--- config.mk ---
export PLATFORM = asap7
export DESIGN_NAME = if_stage
export DESIGN_NICKNAME = d
export VERILOG_FILES = /design/src/rtl/mips_pkg.sv /design/src/rtl/next_pc.sv /design/src/rtl/if_stage.sv
export SDC_FILE = /design/constraint.sdc
export NUM_CORES = 1
export LEC_CHECK = 0
export BUFFER_PORTS_ARGS = -buffer_cell BUFx4_ASAP7_75t_R
export CAP_MARGIN = 20
export CORE_AREA = 1 1 15.8 16
export CORNER = TC
export DETAILED_ROUTE_END_ITERATION = 10
export DIE_AREA = 0 0 16.8 17
export GPL_TIMING_DRIVEN = 0
export PLACE_DENSITY = 0.86
export SYNTH_ARGS = -nofsm -noshare
export SYNTH_HDL_FRONTEND = slang
export SYNTH_SLANG_ARGS = --single-unit
--- constraint.sdc ---
# times in ps, capacitances in fF
create_clock -name clk -period 1070 [get_ports clk]
set_input_delay 53.5 -clock clk [delete_from_list [all_inputs] [get_ports clk]]
set_output_delay 53.5 -clock clk [all_outputs]
set_load 1 [all_outputs]
--- src/rtl/mips_pkg.sv ---
// Shared definitions for the MIPS datapath: fetch-stage state encodings,
// the architectural NOP and next-PC helpers.
package mips_pkg;

  localparam logic [31:0] NOP_INSTR  = 32'h0000_0000;
  localparam int unsigned WORD_BYTES = 4;

  typedef enum logic [1:0] {
    ST_RUN    = 2'b00,
    ST_HALTED = 2'b01,
    ST_FAULT  = 2'b10
  } if_state_e;

  // Branch displacement: sign-extended word offset converted to bytes.
  function automatic logic [31:0] branch_disp(input logic [15:0] imm);
    return {{14{imm[15]}}, imm, 2'b00};
  endfunction

endpackage

--- src/rtl/next_pc.sv ---
// Combinational next-PC generation: sequential, branch and jump targets plus
// the redirect/stall selection for the RUN state.
module next_pc
  import mips_pkg::*;
(
  input  logic [31:0] pc_i,
  input  logic [31:0] if_id_pc_plus4_i,
  input  logic        if_id_valid_i,
  input  logic        stall_i,
  input  logic        branch_taken_i,
  input  logic [15:0] branch_offset_i,
  input  logic        jump_i,
  input  logic [25:0] jump_index_i,
  output logic [31:0] seq_o,
  output logic [31:0] btgt_o,
  output logic [31:0] jtgt_o,
  output logic [31:0] npc_o,
  output logic        redirect_o,
  output logic        hold_o
);

  logic take_jump;
  logic take_branch;

  always_comb begin
    seq_o  = pc_i + 32'(WORD_BYTES);
    btgt_o = if_id_pc_plus4_i + branch_disp(branch_offset_i);
    jtgt_o = {if_id_pc_plus4_i[31:28], jump_index_i, 2'b00};
  end

  // A redirect belongs to the instruction in IF/ID, so a bubble there cannot redirect.
  always_comb begin
    take_jump   = jump_i && if_id_valid_i;
    take_branch = branch_taken_i && if_id_valid_i && !take_jump;
    redirect_o  = take_jump || take_branch;
    hold_o      = stall_i && !redirect_o;
    npc_o       = seq_o;
    if (take_jump) begin
      npc_o = jtgt_o;
    end else if (take_branch) begin
      npc_o = btgt_o;
    end else if (stall_i) begin
      npc_o = pc_i;
    end
  end

endmodule

--- src/rtl/if_stage.sv ---
// Instruction-fetch stage: owns the PC, drives Imem, captures the IF/ID
// register and stops on halt or an out-of-range fetch.
module if_stage
  import mips_pkg::*;
#(
  parameter logic [31:0] RESET_PC   = 32'h0000_0000,
  parameter int unsigned IMEM_WORDS = 64
) (
  input  logic        clk,
  input  logic        reset,
  output logic [31:0] imem_addr,
  input  logic [31:0] imem_rdata,
  input  logic        stall,
  input  logic        branch_taken,
  input  logic [15:0] branch_offset,
  input  logic        jump,
  input  logic [25:0] jump_index,
  input  logic        halt,
  output logic [31:0] pc,
  output logic [31:0] if_id_instr,
  output logic [31:0] if_id_pc_plus4,
  output logic        if_id_valid,
  output logic        halted,
  output logic        fault
);

  localparam logic [32:0] FETCH_LIMIT = 33'(IMEM_WORDS) * 33'(WORD_BYTES);

  if_state_e   state_q, state_d;
  logic [31:0] pc_q, pc_d;
  logic [31:0] instr_q, instr_d;
  logic [31:0] pp4_q, pp4_d;
  logic        valid_q, valid_d;
  logic        halted_q, halted_d;
  logic        fault_q, fault_d;

  logic [31:0] seq, btgt, jtgt, npc;
  logic        redirect, hold;
  logic        bad_fetch;

  next_pc u_next_pc (
    .pc_i             (pc_q),
    .if_id_pc_plus4_i (pp4_q),
    .if_id_valid_i    (valid_q),
    .stall_i          (stall),
    .branch_taken_i   (branch_taken),
    .branch_offset_i  (branch_offset),
    .jump_i           (jump),
    .jump_index_i     (jump_index),
    .seq_o            (seq),
    .btgt_o           (btgt),
    .jtgt_o           (jtgt),
    .npc_o            (npc),
    .redirect_o       (redirect),
    .hold_o           (hold)
  );

  // Widened compare so IMEM_WORDS*4 never wraps.
  assign bad_fetch = ({1'b0, pc_q} >= FETCH_LIMIT) || (pc_q[1:0] != 2'b00);

  always_comb begin
    state_d  = state_q;
    pc_d     = pc_q;
    instr_d  = instr_q;
    pp4_d    = pp4_q;
    valid_d  = valid_q;
    halted_d = halted_q;
    fault_d  = fault_q;
    unique case (state_q)
      ST_RUN: begin
        if (bad_fetch) begin
          state_d = ST_FAULT;
          fault_d = 1'b1;
          instr_d = NOP_INSTR;
          pp4_d   = '0;
          valid_d = 1'b0;
        end else if (halt) begin
          state_d  = ST_HALTED;
          halted_d = 1'b1;
          instr_d  = NOP_INSTR;
          pp4_d    = '0;
          valid_d  = 1'b0;
        end else if (redirect) begin
          pc_d    = npc;
          instr_d = NOP_INSTR;
          pp4_d   = '0;
          valid_d = 1'b0;
        end else if (!hold) begin
          pc_d    = npc;
          instr_d = imem_rdata;
          pp4_d   = seq;
          valid_d = 1'b1;
        end
      end
      ST_HALTED, ST_FAULT: begin
        instr_d = NOP_INSTR;
        pp4_d   = '0;
        valid_d = 1'b0;
      end
      default: begin
        state_d = ST_FAULT;
        fault_d = 1'b1;
        instr_d = NOP_INSTR;
        pp4_d   = '0;
        valid_d = 1'b0;
      end
    endcase
  end

  always_ff @(posedge clk) begin
    if (reset) begin
      state_q  <= ST_RUN;
      pc_q     <= RESET_PC;
      instr_q  <= NOP_INSTR;
      pp4_q    <= '0;
      valid_q  <= 1'b0;
      halted_q <= 1'b0;
      fault_q  <= 1'b0;
    end else begin
      state_q  <= state_d;
      pc_q     <= pc_d;
      instr_q  <= instr_d;
      pp4_q    <= pp4_d;
      valid_q  <= valid_d;
      halted_q <= halted_d;
      fault_q  <= fault_d;
    end
  end

  assign pc             = pc_q;
  assign imem_addr      = pc_q;
  assign if_id_instr    = instr_q;
  assign if_id_pc_plus4 = pp4_q;
  assign if_id_valid    = valid_q;
  assign halted         = halted_q;
  assign fault          = fault_q;

endmodule

==> impl_metrics.py, run 1 <==
metrics = {
    "run_status": {
        "outcome": "finished clean",
    },
    "final_layout": {
        "drive_gt1_frac": 0.493,
        "antenna-diode-count": 0,
        "fill_cells": 1206,
        "fin_nets": 1227,
        "syn2layout_area_growth_pct": 25.0,
        "post-route-util": 0.615,
    },
    "power": {
        "swShare": 0.372,
        "p_comb_frac": 0.550,
        "p_total_mw": 0.543,
        "power.internal_mw": 0.341,
        "p_leak_nw": 151,
        "p_per_area_nw_per_um2": 4030,
        "seqPwrFrac": 0.320,
        "switching_power_mw": 0.202,
        "vdd_drop_max_uv": 1320,
        "pwr-share-clk": 0.130,
    },
    "yosys": {
        "syn-num-nets": 1008,
        "synthTopCellsByCount": "125 x INVx1, 115 x AO21x1, 101 x DFFHQNx1",
        "avgSynthCellArea_um2": 0.116,
        "yosysMostFrequentCell": "INVx1",
        "netlist_top_cells_area": "DFFHQNx1 27%, AO21x1 9.3%, XNOR2x2 8.0%, OA211x2 6.6%, BUFx2 6.2%",
        "synthAdderAreaFrac": 0.00433,
        "synth_seq_area_share": 0.273,
        "synth_simple_gate_area_frac": 0.216,
        "synth_xor_area_frac": 0.105,
        "ys_warn_count": 1,
        "synth_comb_area_leader": "compound AO/OA/AOI/OAI gates",
        "synth_cells": 927,
        "syn_area_um2": 108,
        "synth.distinct_cells": 41,
        "ys.flop_type": "DFFHQNx1",
        "synth_compound_area_frac": 0.289,
        "synth_largest_area_cell": "DFFHQNx1",
        "ys_async_sr_fraction": 0,
        "synth_seq_cells": 101,
        "synth_top_area_share": 0.273,
    },
    "timing": {
        "setup_viol": 0,
        "whs_ps": 12.1,
        "rsz0062_at_grt": "no",
        "tightest_slew_ps": 73.9,
        "finalCritPeriodShare": 0.427,
        "fin_skew_ps": 6.64,
        "hold_violations": 0,
        "tns_ps": 0,
        "report.final.slew_viol_count": 0,
        "fmax_mhz": 2190,
        "worst_slack_ps": 613,
        "fin_crit_ps": 457,
        "maxSlewHeadroom": 0.769,
    },
    "global_routing": {
        "grt_max_degree": 22,
        "grt_overflow": 0,
        "grt_pass1_wl_um": 4480,
        "grt_usage": 0.124,
        "grt_pass1_vias": 8486,
    },
    "setup_path": {
        "endpoint_kind": "flop",
        "critPathMaxFanout": 7,
        "r2r-end": "imem_addr[31]",
        "r2r-start": "imem_addr[2]",
        "cp.arrival_ps": 516,
        "r2r_slack_ps": 613,
        "required_ps": 1128,
        "reg2regPathDepth": 9,
        "startpoint_type": "flop",
        "critPathKind": "reg2reg",
    },
    "floorplan": {
        "coreArea_um2": 219,
        "ioPinCount": 211,
        "die_w_um": 16.8,
        "initial_utilization": 0.492,
        "rows": 55,
        "die_h_um": 17,
        "fp.dieArea_um2": 286,
    },
    "cts": {
        "holdBufCountCts": 0,
        "cts.clk_slew.worst_paths_ps": 36,
        "cts_setup_buffers": 0,
        "postCtsResizedCells": 0,
        "clock-sinks": 101,
        "cts_tree": "built",
        "cts-root-buf": "BUFx4",
        "clk_path_buf_depth": 2,
        "clk_latency_ps": 72,
        "cts_made_buffers": 9,
        "htree_num_levels": 3,
    },
    "detailed_routing": {
        "drc": 0,
        "wl_um": 3020,
        "wirelength_m2_um": 1050,
        "drt_iter0_markers": 242,
        "routed_via_density": 7.59,
        "dr_total_vias": 9576,
        "ant_nets": 0,
        "m3WireLength_um": 1360,
        "wl_per_cell_um": 2.39,
        "route.m4.wl_um": 440,
        "first_pass_iters": 4,
    },
    "placed_design": {
        "io_buffers": 208,
        "hpwl_um": 2460,
        "place.gp.congestion": 0.631,
        "pre_cts_slack_ps": 623,
    },
    "hold_path": {
        "min_path_cells": 3,
        "hold_start": "reset",
        "worst_hold_path_type": "in2reg",
        "hold_end": "state_q[1]",
    },
    "flow_run": {
        "maxCapViolCount": 0,
    },
}
[routing by layer]
layer,global-route usage,part of all wire,up-vias
M5,0.0427,0.057,0
M3,0.240,0.45,822
M4,0.0356,0.15,170
M7,0,0,-
M2,0.290,0.35,4972
M6,0,0,0
M1,-,-,3612
[cell usage in the layout, fill, tap and decap left out, types with 8 or more instances in the layout]
cell type | synthesis | final
AOI21x1 | 16 | 16
AND2x2 | 59 | 59
AO221x1 | 15 | 15
NAND2x1 | 22 | 22
AND4x1 | 26 | 26
OR3x1 | 29 | 29
OA211x2 | 61 | 61
AO32x1 | 11 | 11
AND3x1 | 54 | 54
OR2x2 | 18 | 18
INVx1 | 125 | 125
OR5x1 | 8 | 8
DFFHQNx1 | 101 | 101
XNOR2x2 | 54 | 54
OA21x2 | 31 | 31
XOR2x2 | 13 | 13
NOR2x1 | 19 | 19
BUFx4 | 0 | 217
BUFx2 | 91 | 91
AO21x1 | 115 | 115
OAI21x1 | 13 | 13
[power by group through the flow]
stage	Clock [mW]	Combinational (mW)	Sequential, mW
6_report	0.0705	0.299	0.174
5_1_grt	0.0742	0.309	0.175
4_1_cts	0.0706	0.297	0.174
3_5_place_dp	0	0.296	0.179
3_3_place_gp	0	0.294	0.179
2_1_floorplan	0	0.206	0.176
[sequential cells by signal (all words and copies together) (netlist names)]
signal          count
if_id_valid         1
fault               1
state_q             2
if_id_instr        32
halted              1
if_id_pc_plus4     32
imem_addr          32
[worst max-delay path by stage]
stage,startpoint,to,slack (ps),cells after the start
2_1_floorplan,imem_addr[2],imem_addr[31],653,9
3_3_place_gp,imem_addr[2],imem_addr[31],625,9
3_5_place_dp,imem_addr[2],imem_addr[31],623,9
4_1_cts,imem_addr[2],imem_addr[31],620,9
5_1_grt,imem_addr[2],imem_addr[31],604,9
6_report,imem_addr[2],imem_addr[31],613,9
[metrics by stage]
stage / std cells / cell area (um^2)
6_report: 1261 / 135
5_1_grt: 1261 / 135
4_1_cts: 1261 / 135
3_5_place_dp: 1245 / 132
3_3_place_gp: 1245 / 132
2_1_floorplan: 927 / 108
[worst max-delay path, stage by stage, from the launching register on]
cell	delay, ps
DFFHQNx1	77
OR4x2	63
OR5x1	66
OR4x2	64
OR3x2	50
OR3x1	39
XNOR2x1	22
OAI21x1	13
OR3x1	33
AOI21x1	12
[logic make-up (layout without fill, tap and decap cells)]
logic type	Yosys count	count (layout)
buf+inv	217	441
xor+xnor	70	70
fa+ha+maj	3	3
compound gates	284	284
flops	101	101
simple gates	252	252
[final cells by class]
class,count,area [um^2],share of cell area
Buffer,92,6.72,0.0499
Clock buffer,9,0.919,0.00682
Clock inverter,7,1.59,0.0118
Inverter,125,5.47,0.0406
Multi-Input combinational cell,609,66.1,0.491
Sequential cell,101,29.5,0.219
Tap cell,110,3.21,0.0238
Timing Repair Buffer,208,21.2,0.158
No activity file was read; power rests on OpenSTA's default activity.
==> inputs of run 2 (changes only) <==
--- a/config.mk
+++ b/config.mk
@@ -12,7 +12,7 @@
 export DETAILED_ROUTE_END_ITERATION = 10
 export DIE_AREA = 0 0 16.8 17
 export GPL_TIMING_DRIVEN = 0
-export PLACE_DENSITY = 0.86
+export PLACE_DENSITY = 0.89
 export SYNTH_ARGS = -nofsm -noshare
 export SYNTH_HDL_FRONTEND = slang
 export SYNTH_SLANG_ARGS = --single-unit
==> constraint.sdc (replaced) <==
# times in ps, capacitances in fF
create_clock -name clk -period 370 [get_ports clk]
set_input_delay 18.5 -clock clk [delete_from_list [all_inputs] [get_ports clk]]
set_output_delay 18.5 -clock clk [all_outputs]
set_load 1 [all_outputs]
==> run 2 against run 1 <==
Against the previous run:
- the run now ends with setup timing unresolved
- power grew to 3.1 times the previous value
- clock power grew to 2.9 times the previous value
- critical path depth is the same
- sequential share of layout area shrank 1.3 points
- setup slack lost 650 ps
- global-route usage grew 0.70 points
- sequential cell count is the same
- wire length grew 8.9%
- hold slack lost 7.7 ps
==> impl_metrics.py, run 2 (synthesis gave the netlist of run 1 again) <==
metrics = {
    "run_status": {
        "outcome": "finished, violations left",
        "violations": "setup timing",
    },
    "setup_path": {
        "startpoint_type": "flop",
        "critPathKind": "reg2reg",
        "critPathMaxFanout": 5,
        "endpoint_kind": "flop",
        "cp.arrival_ps": 470,
        "crit_buf_inv": 1,
        "cp_slowest_cell": "DFFHQNx1",
        "r2r_slack_ps": -40,
        "reg2regPathDepth": 9,
        "required_ps": 431,
        "critical-path-top-delay-family": "simple AND/OR/NAND/NOR gates",
        "r2r-end": "if_id_pc_plus4[31]",
        "max_stage_delay_ps": 64,
        "r2r-start": "imem_addr[8]",
        "cp_cell_sequence": "OR4x1 > OR5x1 > OR4x2 > OR3x2 > OR3x1 > XNOR2x1 > BUFx3 > AO21x1 > AND2x2",
    },
    "hold_path": {
        "hold_start": "jump_index[23]",
        "worst_hold_path_type": "in2reg",
        "hold_end": "imem_addr[25]",
        "min_path_cells": 3,
    },
    "floorplan": {
        "rows": 55,
        "coreArea_um2": 219,
        "initial_utilization": 0.492,
        "die_h_um": 17,
        "fp.dieArea_um2": 286,
        "die_w_um": 16.8,
        "ioPinCount": 211,
    },
    "final_layout": {
        "drive_gt1_frac": 0.536,
        "layoutNonFillerInstCount": 1358,
        "syn2layout_area_growth_pct": 33.0,
        "multiInputGateArea_um2": 66.3,
        "layout_common_cells": "217 x BUFx4, 134 x BUFx2, 124 x INVx1",
        "fill_cells": 1082,
        "regArea_um2": 29.5,
        "final_common_cell": "BUFx4",
        "post-route-util": 0.655,
        "antenna-diode-count": 0,
        "fin_nets": 1324,
    },
    "global_routing": {
        "grt_pass1_vias": 9106,
        "grt_max_degree": 22,
        "grt_usage": 0.131,
        "grt_overflow": 0,
        "grt_pass1_wl_um": 4750,
    },
    "cts": {
        "cts_made_buffers": 9,
        "cts-root-buf": "BUFx4",
        "cts.clk_slew.worst_paths_ps": 38,
        "clock-sinks": 101,
        "cts_tree": "built",
        "clk_latency_ps": 73,
        "htree_num_levels": 3,
        "clk_path_buf_depth": 2,
    },
    "timing": {
        "whs_ps": 4.46,
        "fin_skew_ps": 6.72,
        "maxSlewHeadroom": 0.764,
        "report.final.slew_viol_count": 0,
        "hold_violations": 0,
        "tightest_slew_ps": 75.5,
        "fmax_mhz": 2440,
        "fin_crit_ps": 410,
        "finalCritPeriodShare": 1.11,
        "rsz0062_at_grt": "yes",
        "setup_viol": 26,
        "worst_slack_ps": -39.8,
    },
    "detailed_routing": {
        "drt_iter0_markers": 271,
        "ant_nets": 0,
        "routed_via_density": 7.69,
        "wl_per_cell_um": 2.42,
        "dr_total_vias": 10439,
        "first_pass_iters": 4,
        "drc": 0,
        "wl_um": 3280,
    },
    "placed_design": {
        "hpwl_um": 2470,
        "dp.cells": 1245,
        "io_buffers": 208,
        "place.gp.congestion": 0.617,
    },
    "power": {
        "pwr-share-clk": 0.124,
        "seqPwrFrac": 0.293,
        "switching_power_mw": 0.619,
        "vdd_drop_max_uv": 4390,
        "p_per_area_nw_per_um2": 11700,
        "power.internal_mw": 1.05,
        "p_comb_frac": 0.583,
        "p_leak_nw": 165,
        "swShare": 0.371,
    },
    "flow_run": {
        "maxCapViolCount": 0,
    },
}
==> run 2: changes by cell type in the layout (fill, tap and decap cells not counted), sizes merged <==
cell     before  now
BUF         309  406
CKINVDC       3    4
INV         129  128
==> run 2: worst register-to-register path: stages (launching register included) <==
cell and delay, ps:
DFFHQNx1 64, OR4x1 46, OR5x1 62, OR4x2 60
OR3x2 45, OR3x1 37, XNOR2x1 21, BUFx3 23
AO21x1 18, AND2x2 21
==> run 2: layout make-up <==
cell class                 instances  area share
sequential                       101       0.206
tap                              110      0.0224
clock buffer                       9     0.00641
clock inverter                     7      0.0123
timing repair buffer             305       0.203
inverter                         125      0.0382
buffer                            92      0.0498
multi-input combinational        609       0.462
==> run 2: through the flow <==
stage / total power, mW / setup slack (ps) / TNS [ps] / cell area [um^2]
after CTS: 1.62 / -37.2 / -464 / 141
after floorplan: 1.11 / -46.8 / -270 / 108
after global routing: 1.71 / -45.5 / -688 / 143
after detailed placement: 1.38 / -78.1 / -2633 / 132
final: 1.67 / -39.8 / -537 / 143
after global placement: 1.37 / -75.1 / -2359 / 132
==> run 2: worst max path at each step <==
stage | startpoint | endpoint | slack, ps | depth (start not counted)
5_1_grt | if_id_pc_plus4[2] | imem_addr[22] | -46 | 12
2_1_floorplan | imem_addr[2] | imem_addr[31] | -47 | 9
3_3_place_gp | imem_addr[2] | imem_addr[31] | -75 | 9
3_5_place_dp | imem_addr[2] | imem_addr[31] | -78 | 9
4_1_cts | imem_addr[5] | if_id_pc_plus4[27] | -37 | 9
6_report | imem_addr[8] | if_id_pc_plus4[31] | -40 | 9
==> run 2: routing by layer <==
metal	wire length (um)	part of all wire	global-route usage	up-vias
M7	0	0	0	-
M6	5	0.0015	0	0
M5	172	0.052	0.0460	6
M4	475	0.14	0.0351	191
M3	1550	0.47	0.262	1022
M2	1080	0.33	0.298	5413
M1	-	-	-	3807
==> run 2: power groups by stage <==
| stage | Sequential [mW] | Combinational, mW | Clock, mW |
|---|---|---|---|
| 2_1_floorplan | 0.509 | 0.600 | 0 |
| 3_3_place_gp | 0.517 | 0.854 | 0 |
| 3_5_place_dp | 0.519 | 0.861 | 0 |
| 4_1_cts | 0.487 | 0.932 | 0.205 |
| 6_report | 0.490 | 0.975 | 0.207 |
| 5_1_grt | 0.492 | 1.00 | 0.214 |
==> run 2: repair_timing <==
item | 4_1_cts | 5_1_grt
hold endpoints to repair | 50 | 1
hold buffers | 50 | 1
endpoints found under the setup margin | 85 | 72
setup buffers | 27 | 19
gates cloned | 0 | 1
gates resized for setup | 10 | 8
pin swaps | 17 | 28
==> inputs of run 3 (changes only) <==
--- a/config.mk
+++ b/config.mk
@@ -7,12 +7,12 @@
 export LEC_CHECK = 0
 export BUFFER_PORTS_ARGS = -buffer_cell BUFx4_ASAP7_75t_R
 export CAP_MARGIN = 20
-export CORE_AREA = 1 1 15.8 16
+export CORE_AREA = 1 1 17 17.2
 export CORNER = TC
 export DETAILED_ROUTE_END_ITERATION = 10
-export DIE_AREA = 0 0 16.8 17
+export DIE_AREA = 0 0 18 18.2
 export GPL_TIMING_DRIVEN = 0
-export PLACE_DENSITY = 0.89
+export PLACE_DENSITY = 0.79
 export SYNTH_ARGS = -nofsm -noshare
 export SYNTH_HDL_FRONTEND = slang
 export SYNTH_SLANG_ARGS = --single-unit
==> run 3 against run 2 <==
Against the previous run:
- the flow still finishes with violations (setup timing)
- register-to-register slack improved by 6 ps
- core utilization fell by 8.8 points
- hold slack worse by 1.2 ps
- clock power about the same
- final area rose by 0.35%
- sequential cell count did not move
- die area up 15%
- critical endpoint is now imem_addr[22]
- first-iteration DRC count is 28% lower
- non-clock buffer count decreased by 1
==> impl_metrics.py, run 3 (synthesis gave the netlist of run 1 again) <==
metrics = {
    "run_status": {
        "outcome": "finished, violations left",
        "violations": "setup timing",
    },
    "floorplan": {
        "fp.dieArea_um2": 328,
        "die_w_um": 18,
        "die_h_um": 18.2,
        "rows": 59,
        "ioPinCount": 211,
        "initial_utilization": 0.425,
        "coreArea_um2": 254,
    },
    "power": {
        "switching_power_mw": 0.609,
        "pwr-share-clk": 0.124,
        "power.internal_mw": 1.06,
        "p_total_mw": 1.67,
        "p_comb_frac": 0.583,
        "swShare": 0.366,
        "vdd_drop_max_uv": 5740,
        "seqPwrFrac": 0.293,
        "p_leak_nw": 165,
        "p_per_area_nw_per_um2": 11600,
    },
    "cts": {
        "cts_tree": "built",
        "htree_num_levels": 3,
        "clk_latency_ps": 72,
        "clk_path_buf_depth": 2,
        "cts_made_buffers": 9,
        "clock-sinks": 101,
        "cts-root-buf": "BUFx4",
        "cts.clk_slew.worst_paths_ps": 37,
    },
    "setup_path": {
        "cp_cell_sequence": "INVx2 > AND2x4 > FAx1 > INVx1 > OA211x2 > OA31x2 > OA21x2 > OR3x1 > AO21x1 > XOR2x2 > AO221x1 > AND3x1",
        "critPathKind": "reg2reg",
        "endpoint_kind": "flop",
        "cp_slowest_cell": "DFFHQNx1",
        "crit_buf_inv": 2,
        "max_stage_delay_ps": 64,
        "r2r_slack_ps": -34,
        "critical-path-top-delay-family": "compound AO/OA/AOI/OAI gates",
        "required_ps": 428,
        "cp.arrival_ps": 461,
        "startpoint_type": "flop",
        "critPathMaxFanout": 3,
    },
    "placed_design": {
        "io_buffers": 208,
        "hpwl_um": 2520,
        "pre_cts_slack_ps": -78.5,
        "place.gp.congestion": 0.619,
        "dp.cells": 1253,
    },
    "global_routing": {
        "grt_pass1_wl_um": 4740,
        "grt_pass1_vias": 9018,
        "grt_usage": 0.115,
        "grt_overflow": 0,
        "grt_max_degree": 22,
    },
    "timing": {
        "setup_viol": 18,
        "fin_skew_ps": 6.84,
        "worst_slack_ps": -33.6,
        "rsz0062_at_grt": "yes",
        "maxSlewHeadroom": 0.773,
        "fin_crit_ps": 404,
        "report.final.slew_viol_count": 0,
        "hold_violations": 0,
        "tightest_slew_ps": 72.6,
        "finalCritPeriodShare": 1.09,
        "whs_ps": 3.24,
        "fmax_mhz": 2480,
    },
    "final_layout": {
        "syn2layout_area_growth_pct": 33.5,
        "fin_nets": 1323,
        "antenna-diode-count": 0,
        "drive_gt1_frac": 0.536,
        "layout_common_cells": "217 x BUFx4, 133 x BUFx2, 124 x INVx1",
        "layoutNonFillerInstCount": 1365,
        "final_common_cell": "BUFx4",
    },
    "detailed_routing": {
        "wl_um": 3240,
        "ant_nets": 0,
        "first_pass_iters": 4,
        "drt_iter0_markers": 196,
        "wl_per_cell_um": 2.37,
        "dr_total_vias": 10023,
        "drc": 0,
        "routed_via_density": 7.34,
    },
    "flow_run": {
        "maxCapViolCount": 0,
    },
    "hold_path": {
        "worst_hold_path_type": "in2reg",
    },
}
[run 3: what timing repair did]
item,CTS,global route
gates resized for setup,14,5
endpoints found under the setup margin,86,57
pin swaps,19,27
cloned,0,0
endpoints found under the hold margin,52,0
setup buffers,32,14
hold buffers,51,0
[run 3: layout make-up]
type / instances / area (um^2)
Buffer: 92 / 7.20
Clock buffer: 9 / 0.919
Clock inverter: 7 / 2.03
Fill cell: 1336 / 110
Inverter: 125 / 5.48
Multi-Input combinational cell: 609 / 66.3
Sequential cell: 101 / 29.5
Tap cell: 118 / 3.44
Timing Repair Buffer: 304 / 29.0
[run 3: per-layer routing]
layer  vias to the layer above  routed length [um]  GRT usage
M7                           -                   0          0
M1                        3805                   -          -
M2                        5232                1150      0.263
M5                           2                 140     0.0365
M3                         839                1530      0.233
M6                           0                   2          0
M4                         145                 413     0.0295
[run 3: final timing paths]
path         cells after the start            end              start
max reg2reg                     12  imem_addr[22]  if_id_pc_plus4[2]
max                             12  imem_addr[22]  if_id_pc_plus4[2]
min reg2reg                      2          fault              fault
min                              5  imem_addr[26]     jump_index[24]
[run 3: worst register-to-register path: stages (launching register included)]
cell and delay [ps]:
DFFHQNx1 64, INVx2 13, AND2x4 20, FAx1 25
INVx1 19, OA211x2 42, OA31x2 30, OA21x2 29
OR3x1 36, AO21x1 27, XOR2x2 35, AO221x1 25
AND3x1 24
[run 3: power by group through the flow]
| stage | sequential (mW) | clock (mW) | combinational, mW |
|---|---|---|---|
| after floorplan | 0.509 | 0 | 0.600 |
| after global placement | 0.518 | 0 | 0.858 |
| after detailed placement | 0.518 | 0 | 0.862 |
| after CTS | 0.486 | 0.206 | 0.936 |
| after global routing | 0.491 | 0.216 | 1.01 |
| final | 0.487 | 0.207 | 0.971 |
[run 3: per-stage QoR]
step | util | setup TNS (ps) | cell area (um^2)
after floorplan | - | -270 | 108
after global placement | 0.523 | -2507 | 133
after detailed placement | 0.523 | -2586 | 133
after CTS | 0.562 | -211 | 143
after global routing | 0.567 | -409 | 144
final | 0.567 | -307 | 144
